File: config.mk
export PLATFORM = asap7
export DESIGN_NAME = pipeline_ctrl
export DESIGN_NICKNAME = d
export VERILOG_FILES = /design/src/rtl/pipeline_ctrl_pkg.sv /design/src/rtl/pipeline_ctrl_sat_counter.sv /design/src/rtl/pipeline_ctrl.sv
export SDC_FILE = /design/constraint.sdc
export NUM_CORES = 1
export LEC_CHECK = 0
export BUFFER_PORTS_ARGS = -buffer_cell BUFx2_ASAP7_75t_R
export CAP_MARGIN = 20
export CORE_ASPECT_RATIO = 0.5
export CORE_MARGIN = 1
export CORE_UTILIZATION = 50
export CORNER = TC
export CTS_CLUSTER_DIAMETER = 25
export DETAILED_ROUTE_END_ITERATION = 7
export PLACE_DENSITY = 0.78
export SYNTH_ARGS = -nofsm -noshare
export SYNTH_HDL_FRONTEND = slang
export SYNTH_SLANG_ARGS = --single-unit
File: constraint.sdc
# times in ps, capacitances in fF
create_clock -name clk -period 300 [get_ports clk]
set_clock_uncertainty 10 [all_clocks]
set_input_delay 15 -clock clk [delete_from_list [all_inputs] [get_ports clk]]
set_output_delay 15 -clock clk [all_outputs]
set_load 1 [all_outputs]
File: src/rtl/pipeline_ctrl_pkg.sv
// Shared types and constants for the pipeline sequencing controller.
package pipeline_ctrl_pkg;

  typedef enum logic [2:0] {
    ST_IDLE   = 3'd0,
    ST_RUN    = 3'd1,
    ST_STEP   = 3'd2,
    ST_DRAIN  = 3'd3,
    ST_HALTED = 3'd4
  } state_e;

  localparam int DEFAULT_DRAIN_CYCLES = 3;

  // Hazard classes, highest priority first: load-use beats halt beats branch.
  typedef enum logic [1:0] {
    HZ_NONE     = 2'd0,
    HZ_BRANCH   = 2'd1,
    HZ_HALT     = 2'd2,
    HZ_LOAD_USE = 2'd3
  } hazard_e;

  function automatic hazard_e hazard_pick(input logic load_use,
                                          input logic halt_det,
                                          input logic branch_taken);
    if (load_use) begin
      return HZ_LOAD_USE;
    end else if (halt_det) begin
      return HZ_HALT;
    end else if (branch_taken) begin
      return HZ_BRANCH;
    end else begin
      return HZ_NONE;
    end
  endfunction

endpackage

File: src/rtl/pipeline_ctrl_sat_counter.sv
// Saturating up-counter: holds at all-ones instead of wrapping.
module sat_counter #(
  parameter int CNT_WIDTH = 32
) (
  input  logic                 clk,
  input  logic                 rst,
  input  logic                 en,
  output logic [CNT_WIDTH-1:0] count
);

  logic [CNT_WIDTH-1:0] count_r;

  // Count enabled cycles, sticking at the maximum value.
  always_ff @(posedge clk) begin
    if (rst) begin
      count_r <= {CNT_WIDTH{1'b0}};
    end else if (en && (count_r != {CNT_WIDTH{1'b1}})) begin
      count_r <= count_r + {{(CNT_WIDTH-1){1'b0}}, 1'b1};
    end else begin
      count_r <= count_r;
    end
  end

  assign count = count_r;

endmodule

File: src/rtl/pipeline_ctrl.sv
// Pipeline sequencing controller: debug run/step/pause, hazard overrides and
// HALT drain for the 5-stage core's PC and pipeline registers.
module pipeline_ctrl
  import pipeline_ctrl_pkg::*;
#(
  parameter int DRAIN_CYCLES = DEFAULT_DRAIN_CYCLES,
  parameter int CNT_WIDTH    = 32
) (
  input  logic                 clk,
  input  logic                 i_rst,
  input  logic                 i_run,
  input  logic                 i_step,
  input  logic                 i_pause,
  input  logic                 i_halt_det,
  input  logic                 i_load_use,
  input  logic                 i_branch_taken,
  output logic                 o_pc_en,
  output logic                 o_if_id_en,
  output logic                 o_if_id_flush,
  output logic                 o_id_ex_en,
  output logic                 o_id_ex_flush,
  output logic                 o_ex_mem_en,
  output logic                 o_mem_wb_en,
  output logic                 o_busy,
  output logic                 o_halted,
  output logic [CNT_WIDTH-1:0] o_cycle_cnt
);

  localparam logic [2:0] DRAIN_LOAD = 3'(DRAIN_CYCLES);

  state_e     state_r;
  state_e     state_next_s;
  logic [2:0] drain_r;
  logic       busy_r;
  logic       halted_r;
  hazard_e    hz_s;
  logic       advance_s;

  assign hz_s      = hazard_pick(i_load_use, i_halt_det, i_branch_taken);
  assign advance_s = (state_r == ST_RUN) || (state_r == ST_STEP) || (state_r == ST_DRAIN);

  // Next-state selection; a stalled HALT is not yet seen, so it cannot start a drain.
  always_comb begin
    state_next_s = state_r;
    case (state_r)
      ST_IDLE: begin
        if (i_run) begin
          state_next_s = ST_RUN;
        end else if (i_step) begin
          state_next_s = ST_STEP;
        end else begin
          state_next_s = ST_IDLE;
        end
      end
      ST_RUN: begin
        if (hz_s == HZ_HALT) begin
          state_next_s = ST_DRAIN;
        end else if (i_pause) begin
          state_next_s = ST_IDLE;
        end else begin
          state_next_s = ST_RUN;
        end
      end
      ST_STEP: begin
        if (hz_s == HZ_HALT) begin
          state_next_s = ST_DRAIN;
        end else begin
          state_next_s = ST_IDLE;
        end
      end
      ST_DRAIN: begin
        if (drain_r == 3'd1) begin
          state_next_s = ST_HALTED;
        end else begin
          state_next_s = ST_DRAIN;
        end
      end
      ST_HALTED: state_next_s = ST_HALTED;
      default:   state_next_s = ST_IDLE;
    endcase
  end

  // State, drain counter and status flags.
  always_ff @(posedge clk) begin
    if (i_rst) begin
      state_r  <= ST_IDLE;
      drain_r  <= 3'd0;
      busy_r   <= 1'b0;
      halted_r <= 1'b0;
    end else begin
      state_r  <= state_next_s;
      busy_r   <= (state_next_s == ST_RUN) || (state_next_s == ST_STEP) ||
                  (state_next_s == ST_DRAIN);
      halted_r <= (state_next_s == ST_HALTED);
      if ((state_r != ST_DRAIN) && (state_next_s == ST_DRAIN)) begin
        drain_r <= DRAIN_LOAD;
      end else if ((state_r == ST_DRAIN) && (drain_r != 3'd0)) begin
        drain_r <= drain_r - 3'd1;
      end else begin
        drain_r <= drain_r;
      end
    end
  end

  // Stage strobes from the current state and live hazard inputs.
  always_comb begin
    o_pc_en       = 1'b0;
    o_if_id_en    = 1'b0;
    o_if_id_flush = 1'b0;
    o_id_ex_en    = 1'b0;
    o_id_ex_flush = 1'b0;
    o_ex_mem_en   = 1'b0;
    o_mem_wb_en   = 1'b0;
    case (state_r)
      ST_RUN, ST_STEP: begin
        o_pc_en     = 1'b1;
        o_if_id_en  = 1'b1;
        o_id_ex_en  = 1'b1;
        o_ex_mem_en = 1'b1;
        o_mem_wb_en = 1'b1;
        case (hz_s)
          HZ_LOAD_USE: begin
            o_pc_en       = 1'b0;
            o_if_id_en    = 1'b0;
            o_id_ex_flush = 1'b1;
          end
          HZ_HALT: begin
            o_pc_en    = 1'b0;
            o_if_id_en = 1'b0;
          end
          HZ_BRANCH: o_if_id_flush = 1'b1;
          default:   o_if_id_flush = 1'b0;
        endcase
      end
      // Front end frozen; bubbles enter ID/EX while older work retires.
      ST_DRAIN: begin
        o_id_ex_en    = 1'b1;
        o_id_ex_flush = 1'b1;
        o_ex_mem_en   = 1'b1;
        o_mem_wb_en   = 1'b1;
      end
      default: o_pc_en = 1'b0;
    endcase
  end

  sat_counter #(
    .CNT_WIDTH(CNT_WIDTH)
  ) u_cycle_cnt (
    .clk  (clk),
    .rst  (i_rst),
    .en   (advance_s),
    .count(o_cycle_cnt)
  );

  assign o_busy   = busy_r;
  assign o_halted = halted_r;

endmodule

### Yosys cells after proc, flatten, opt, wreduce, memory -nomap -nowiden

Index checks and enable logic that the tools add are counted.

* flip-flop bits (word level): 40
* bits of input ports: 8
* output and inout bits: 41

* $add $sub $neg: 2
* equality and inequality tests: 14
* muxes and demuxes: 19
* reduce and logical (&&, ||, !) cells: 14

Operators with widths (count)
* adder 32 x 1 -> 32 bit (second input constant): 1
* inequality test 32 bit (second input constant): 1
* two-way mux 2 bit: 8
* case mux 3 bit (5 select lines): 1
* == test 3 x 2 -> 1 bit (second input constant): 4
* == test 3 x 1 -> 1 bit (second input constant): 3
* two-way mux 1 bit: 8
* == test 3 bit (second input constant): 2
* OR reduction 2 bit: 3
* == test 2 bit (second input constant): 2
* logical OR 1 bit: 4
* logical AND 1 bit: 3
* zero test 3 bit: 1
* two-way mux 3 bit: 1
* inequality test 3 x 2 -> 1 bit (second input constant): 1
* nonzero test 3 bit: 1
* OR reduction 3 bit: 1
* subtractor 3 x 1 -> 3 bit (second input constant): 1
* == test 2 x 1 -> 1 bit (second input constant): 1
* case mux 1 bit (2 select lines): 1
* nonzero test 2 bit: 1

### Longest topological paths before layout

Gate-level depths: netlist of run 1.

* depth in word-level cells: 9
* depth in mapped cells: 8
* depth with buffers taken out: 7

### Hierarchy

A second synthesis of run 1 with hierarchy kept.

* cell total of the unflattened synthesis: 254
* area total of the unflattened synthesis: 31.595 um2

Modules (own cells, without submodules)
* sat_counter: instances 1, cells each 198, area each 25.019 um2, sequential area each 9.331 um2
* pipeline_ctrl: instances 1, cells each 56, area each 6.576 um2, sequential area each 2.041 um2

### Least setup slack after synthesis of run 1

Ideal clock, no wire load.

* path type: register -> register
* from: register u_cycle_cnt.count_r[3] (netlist: u_cycle_cnt.count[3])
* to: register u_cycle_cnt.count_r[23] (netlist: u_cycle_cnt.count[23])
* data arrival time: 292.8 ps
* required time: 269.7 ps
* slack: -23.1 ps
* stages on the path, launching flop included: 7
* buffers on the path: 0
* clock period less this slack: 323.1 ps
* cells stage by stage: DFFHQNx1 OR3x2 OR2x2 OR3x1 OR4x2 OR4x1 AOI211x1

* word-level cells in the longest chain between the ends: 2

Ends and longest elaborated chain
* start, declared: line pipeline_ctrl_sat_counter.sv:11 `logic [CNT_WIDTH-1:0] count_r;`
* start signal, assigned: line pipeline_ctrl_sat_counter.sv:16 `count_r <= {CNT_WIDTH{1'b0}};`
* start signal, assigned: line pipeline_ctrl_sat_counter.sv:18 `count_r <= count_r + {{(CNT_WIDTH-1){1'b0}}, 1'b1};`
* start signal, assigned: line pipeline_ctrl_sat_counter.sv:20 `count_r <= count_r;`
* parallel branches: the longest is 2 deep, another holds adder 32 x 1 -> 32 bit

Several ways; the timed one is not identified.
A chain may end at the register's enable or synchronous reset.

### Worst setup path in the final report of run 1

* from: register u_cycle_cnt.count_r[2] (netlist: u_cycle_cnt.count[2])
* to: register u_cycle_cnt.count_r[21] (netlist: u_cycle_cnt.count[21])

The elaborated chain is that of the path after synthesis.

==> results.toml, run 1 <==
[outcome]
status = "finished with violations"
violations = "negative setup slack"

[worst_setup_path]
crit_buf_inv = 2
path_cells = "OR3x2, BUFx3, OR3x1, OR4x1, NAND2x1, OR4x1, BUFx3, AOI221x1"
crit_type = "reg2reg"
cp.arrival_ps = 342
start_kind = "flip-flop"
worstPathRequired_ps = 338
max_stage_delay_ps = 56
cp-end-kind = "flip-flop"
reg2reg_setup_slack_ps = -4
cp_slowest_cell = "DFFHQNx1"
critPathMaxFanout = 4
crit_family = "simple AND/OR/NAND/NOR gates"

[synthesis]
synth_top_cells_by_count = "INVx1 (42), DFFHQNx1 (39), OR3x1 (21)"
yosys_warnings = 1
synth_ff_type = "DFFHQNx1"
synth_area_leaders = "DFFHQNx1 (38%), INVx1 (6.1%), OR3x1 (6.1%)"
synth_nets = 257
syn_area_per_cell_um2 = 0.1218
synth_cells = 249
async_flop_share = 0
synth_top_area_share = 0.3750
ys_seq_area_frac = 0.3750
yosysMostFrequentCell = "INVx1"
synth-seq-cells = 39
netlist-cell-type-count = 29
synth_top_area_cell = "DFFHQNx1"
syn_area_um2 = 30.33

[sta]
max_slew_margin = 0.4806
finalHoldViolations = 0
setup_slack_ps = -3.902
fmax_mhz = 3291
rsz0062_at_grt = "true"
worst_slew_pin_slew_ps = 166.2
min_period_ps = 303.9
setup_viol = 2
maxSlewViolCount = 0
fin_crit_sh = 1.013

[cts]
cts-root-buf = "BUFx4"
cts_tree = "built"
cts.sinks = 39
clk-insertion-delay-late_ps = 56
cts-resized-gates = 0
numCtsBuffers = 5
clockBufferDepth = 2
clk_pin_slew_ps = 23
htreeDepth = 2

[cells_and_area]
fin_cells = 386
syn2layout_area_growth_pct = 31.35
drive_above_1_share = 0.4422
n_antenna_cell = 0
fin_nets = 353

[die]
rows = 20
die_x_um = 13.01
die_area_um2 = 97.69
core_area_um2 = 59.19
die_h_um = 7.507
initial_core_util = 0.5123
io_pins = 49

[detailed_routing]
routed-via-count = 2571
dr.first_iter.drc_count = 81
drc = 0
drt-vias-per-instance = 6.661
ant_nets = 0
wl_um = 653
wl_m2_um = 259
wl_m4_um = 72
drt-pass1-iter-count = 3
wl_m3_um = 298
wl_per_cell_um = 1.692

[global_route]
grtUsageTotal = 0.08290
grt_use_m2 = 0.1924
grt_pass1_vias = 2381
m3_usage = 0.1577
grt_overflow = 0
grt_busiest_layer = "M2"
grt_pass1_wl_um = 1063
grt_max_degree = 25
use_m4 = 0.02996

[placed_design]
dp.cells = 370
place_hpwl_um = 508.9
dp_slack_ps = -1.926
gp_congestion = 0.5733
port_buffers = 48

[worst_hold_path]
timing.hold.worst.class = "in2reg"

[pwr]
power-per-cell-area_nw_per_um2 = 7540
p_leak_nw = 42.79
vdd_drop_max_mv = 3.487

[job]
drv_cap = 0
-- timing repair --
action	in CTS	in global routing
pin swaps	4	9
setup buffers	1	5
endpoints found under the setup margin	3	10
hold buffers	2	0
hold endpoints to repair	13	0
-- power by group --
group	internal, mW	switching, mW
sequential	0.158	0.00231
combinational	0.0193	0.0206
clock	0.0506	0.0496
-- layer usage --
metal / share of wire / vias up
M1: - / 1039
M2: 0.40 / 1319
M3: 0.46 / 177
M4: 0.11 / 36
M5: 0.034 / 0
M6: 0 / 0
M7: 0 / -
-- cells by family (layout without fill, tap and decap cells) --
group | after synthesis | count (layout) | share of synthesized area
simple gates | 116 | 116 | 0.3635
buf+inv | 53 | 150 | 0.08894
flops | 39 | 39 | 0.3750
xor+xnor | 5 | 5 | 0.02644
compound gates | 36 | 36 | 0.1462
-- per-stage QoR --
step	TNS, ps	hold WS (ps)	cell area, um2	total power [mW]	util
after floorplan	-94.99	31.24	30.62	0.1944	-
after global placement	-1.625	53.17	38.30	0.2053	0.6470
after detailed placement	-2.476	54.51	38.30	0.2061	0.6470
after CTS	0	1.907	39.40	0.3013	0.6655
after global routing	-41.00	0.9536	39.83	0.3077	0.6729
final	-6.374	3.247	39.83	0.3003	0.6729
-- placed cells by master, fill, tap and decap left out, types with 14 or more instances in the layout --
master and instances:
AND3x1 18, BUFx2 52, BUFx3 48, DFFHQNx1 39
INVx1 42, NOR2x1 14, OR3x1 21, OR4x1 17
-- cell type report --
class                   count  area [um2]
fillers                   287       19.36
flip-flops and latches     39       11.37
inverters                  43       1.895
multi-input cells         157       16.55
repair buffers             99       7.990
clock buffers               8      0.8602
well taps                  40       1.166
-- sequential cells by signal, indices dropped and copies added, names as in the netlist --
register	cells
u_cycle_cnt.count	32
drain_r	3
state_r	3
o_busy	1
-- worst reg2reg max path, stage delays in order (launching register included) --
cell and delay, ps:
DFFHQNx1 56, OR3x2 40, BUFx3 24, OR3x1 33
OR4x1 44, NAND2x1 25, OR4x1 26, BUFx3 22
AOI221x1 15
-- path summary, 6_finish.rpt --
check,from,to,cells past startpoint
worst max-delay path,u_cycle_cnt.count[2]$_SDFFE_PP0P_,u_cycle_cnt.count[21]$_SDFFE_PP0P_,8
worst min-delay path,i_step,state_r[1]$_SDFF_PP0_,4
worst max register to register,u_cycle_cnt.count[2]$_SDFFE_PP0P_,u_cycle_cnt.count[21]$_SDFFE_PP0P_,8
worst min register to register,drain_r[2]$_SDFFE_PP0P_,drain_r[2]$_SDFFE_PP0P_,2
No activity file was read; power rests on OpenSTA's default activity.
==> run 2, diff against run 1 <==
--- a/config.mk
+++ b/config.mk
@@ -5,15 +5,15 @@
 export SDC_FILE = /design/constraint.sdc
 export NUM_CORES = 1
 export LEC_CHECK = 0
-export BUFFER_PORTS_ARGS = -buffer_cell BUFx2_ASAP7_75t_R
 export CAP_MARGIN = 20
 export CORE_ASPECT_RATIO = 0.5
 export CORE_MARGIN = 1
-export CORE_UTILIZATION = 50
+export CORE_UTILIZATION = 55
 export CORNER = TC
 export CTS_CLUSTER_DIAMETER = 25
 export DETAILED_ROUTE_END_ITERATION = 7
-export PLACE_DENSITY = 0.78
+export DONT_BUFFER_PORTS = 1
+export PLACE_DENSITY = 0.76
 export SYNTH_ARGS = -nofsm -noshare
 export SYNTH_HDL_FRONTEND = slang
 export SYNTH_SLANG_ARGS = --single-unit
==> results.toml, run 2 (same netlist as run 1, synthesis figures left out) <==
[detailed_routing]
wl_per_cell_um = 1.874
ant_nets = 0
drt-pass1-iter-count = 4
wl_m2_um = 230
drt-vias-per-instance = 7.021
routed-via-count = 2394
wl_m3_um = 300
dr.first_iter.drc_count = 54
drc = 0
wl_um = 639
wl_m4_um = 82
highest_layer = "M5"

[global_route]
grt_max_degree = 25
grtUsageTotal = 0.08978
grt_overflow = 0
grt_pass1_wl_um = 1032
grt_pass1_vias = 2305

[cts]
cts.sinks = 39
clk-insertion-delay-late_ps = 55
htreeDepth = 2
numCtsBuffers = 5
cts_tree = "built"
cts-root-buf = "BUFx2"
clk_pin_slew_ps = 40
clockBufferDepth = 2

[worst_setup_path]
crit_type = "reg2reg"
cp.arrival_ps = 348
cp-end-kind = "flip-flop"
worstPathRequired_ps = 342
critPathMaxFanout = 4
start_kind = "flip-flop"

[outcome]
status = "finished with violations"
violations = "negative setup slack"

[worst_hold_path]
timing.hold.worst.class = "in2reg"

[sta]
finalHoldViolations = 0
worst_slew_pin_slew_ps = 162.9
setup_slack_ps = -6.030
min_period_ps = 306.0
max_slew_margin = 0.4909
fin_crit_sh = 1.020
setup_viol = 6
maxSlewViolCount = 0
fmax_mhz = 3268
rsz0062_at_grt = "true"

[placed_design]
place_hpwl_um = 487.5
gp_congestion = 0.5693
dp.cells = 319
port_buffers = 0
placedInstanceArea_um2 = 34.72

[cells_and_area]
drive_above_1_share = 0.3663
n_antenna_cell = 0
multi_input_area_um2 = 16.56
regArea_um2 = 11.37
syn2layout_area_growth_pct = 21.40
final_util = 0.6886
fin_cells = 341
final_common_cell = "BUFx3"
largest_register_ffs = 32
fin_nets = 310
finish.instance_area_um2 = 36.81
n_fill_cell = 296
layout_common_cells = "BUFx3 (46), INVx1 (42), DFFHQNx1 (39)"

[pwr]
power-per-cell-area_nw_per_um2 = 8301
vdd_drop_max_mv = 4.662
p_leak_nw = 37.96
power_mw = 0.3056

[die]
core_area_um2 = 53.46
rows = 19
die_area_um2 = 90.64
initial_core_util = 0.5672
die_x_um = 12.50
io_pins = 49
die_h_um = 7.251

[job]
drv_cap = 0
[run 2: cell count changes in the layout (fill, tap and decap cells not counted), sizes merged]
cell | previous run | this run
BUF | 107 | 64
[run 2: layer usage]
layer | vias to the layer above | global-route usage
M1 | 953 | -
M2 | 1254 | 0.1945
M3 | 157 | 0.1838
M4 | 30 | 0.03679
M5 | 0 | 0.02257
M6 | 0 | 0
M7 | - | 0
[run 2: layout make-up]
type | instances | share of cell area
inverter | 43 | 0.05149
tap | 38 | 0.03010
multi-input combinational | 157 | 0.4499
clock buffer | 8 | 0.02653
timing repair buffer | 56 | 0.1331
sequential | 39 | 0.3089
[run 2: what timing repair did]
action                     CTS  global route
hold buffers                 8             0
setup buffers                3             3
hold endpoints to repair    20             0
setup endpoints to repair    8            16
resized for setup            0             1
pin swaps                   11             8
[run 2: final timing paths]
| check | from | end | slack [ps] | cells after the start |
|---|---|---|---|---|
| max | u_cycle_cnt.count[24]$_SDFFE_PP0P_ | u_cycle_cnt.count[30]$_SDFFE_PP0P_ | -6 | 6 |
| min | i_rst | u_cycle_cnt.count[23]$_SDFFE_PP0P_ | 2 | 3 |
| max reg2reg | u_cycle_cnt.count[24]$_SDFFE_PP0P_ | u_cycle_cnt.count[30]$_SDFFE_PP0P_ | -6 | 6 |
| min reg2reg | drain_r[2]$_SDFFE_PP0P_ | drain_r[2]$_SDFFE_PP0P_ | 54 | 2 |
[run 2: worst max-delay path, stage by stage, from the launching register on]
cell and delay [ps]:
DFFHQNx1 70, OR4x1 40, OR3x1 34, OR4x1 38, OR4x1 40, OR4x1 35
OA211x2 36
[run 2: per-stage QoR]
stage	setup slack (ps)	hold WS [ps]	setup TNS, ps
after global placement	-8.058	3.721	-8.058
after global routing	-10.72	2.838	-82.09
final	-6.030	2.166	-13.46
after detailed placement	-7.434	4.213	-9.326
after floorplan	-18.15	31.24	-94.99
after CTS	-4.590	3.503	-14.93
[run 2: report_power, final]
group | switching (mW) | leakage (nW) | internal [mW]
sequential | 0.00239 | 8.56 | 0.157
clock | 0.0526 | 1.26 | 0.0587
combinational | 0.0191 | 28.1 | 0.0155
total | 0.0741 | 38.0 | 0.232
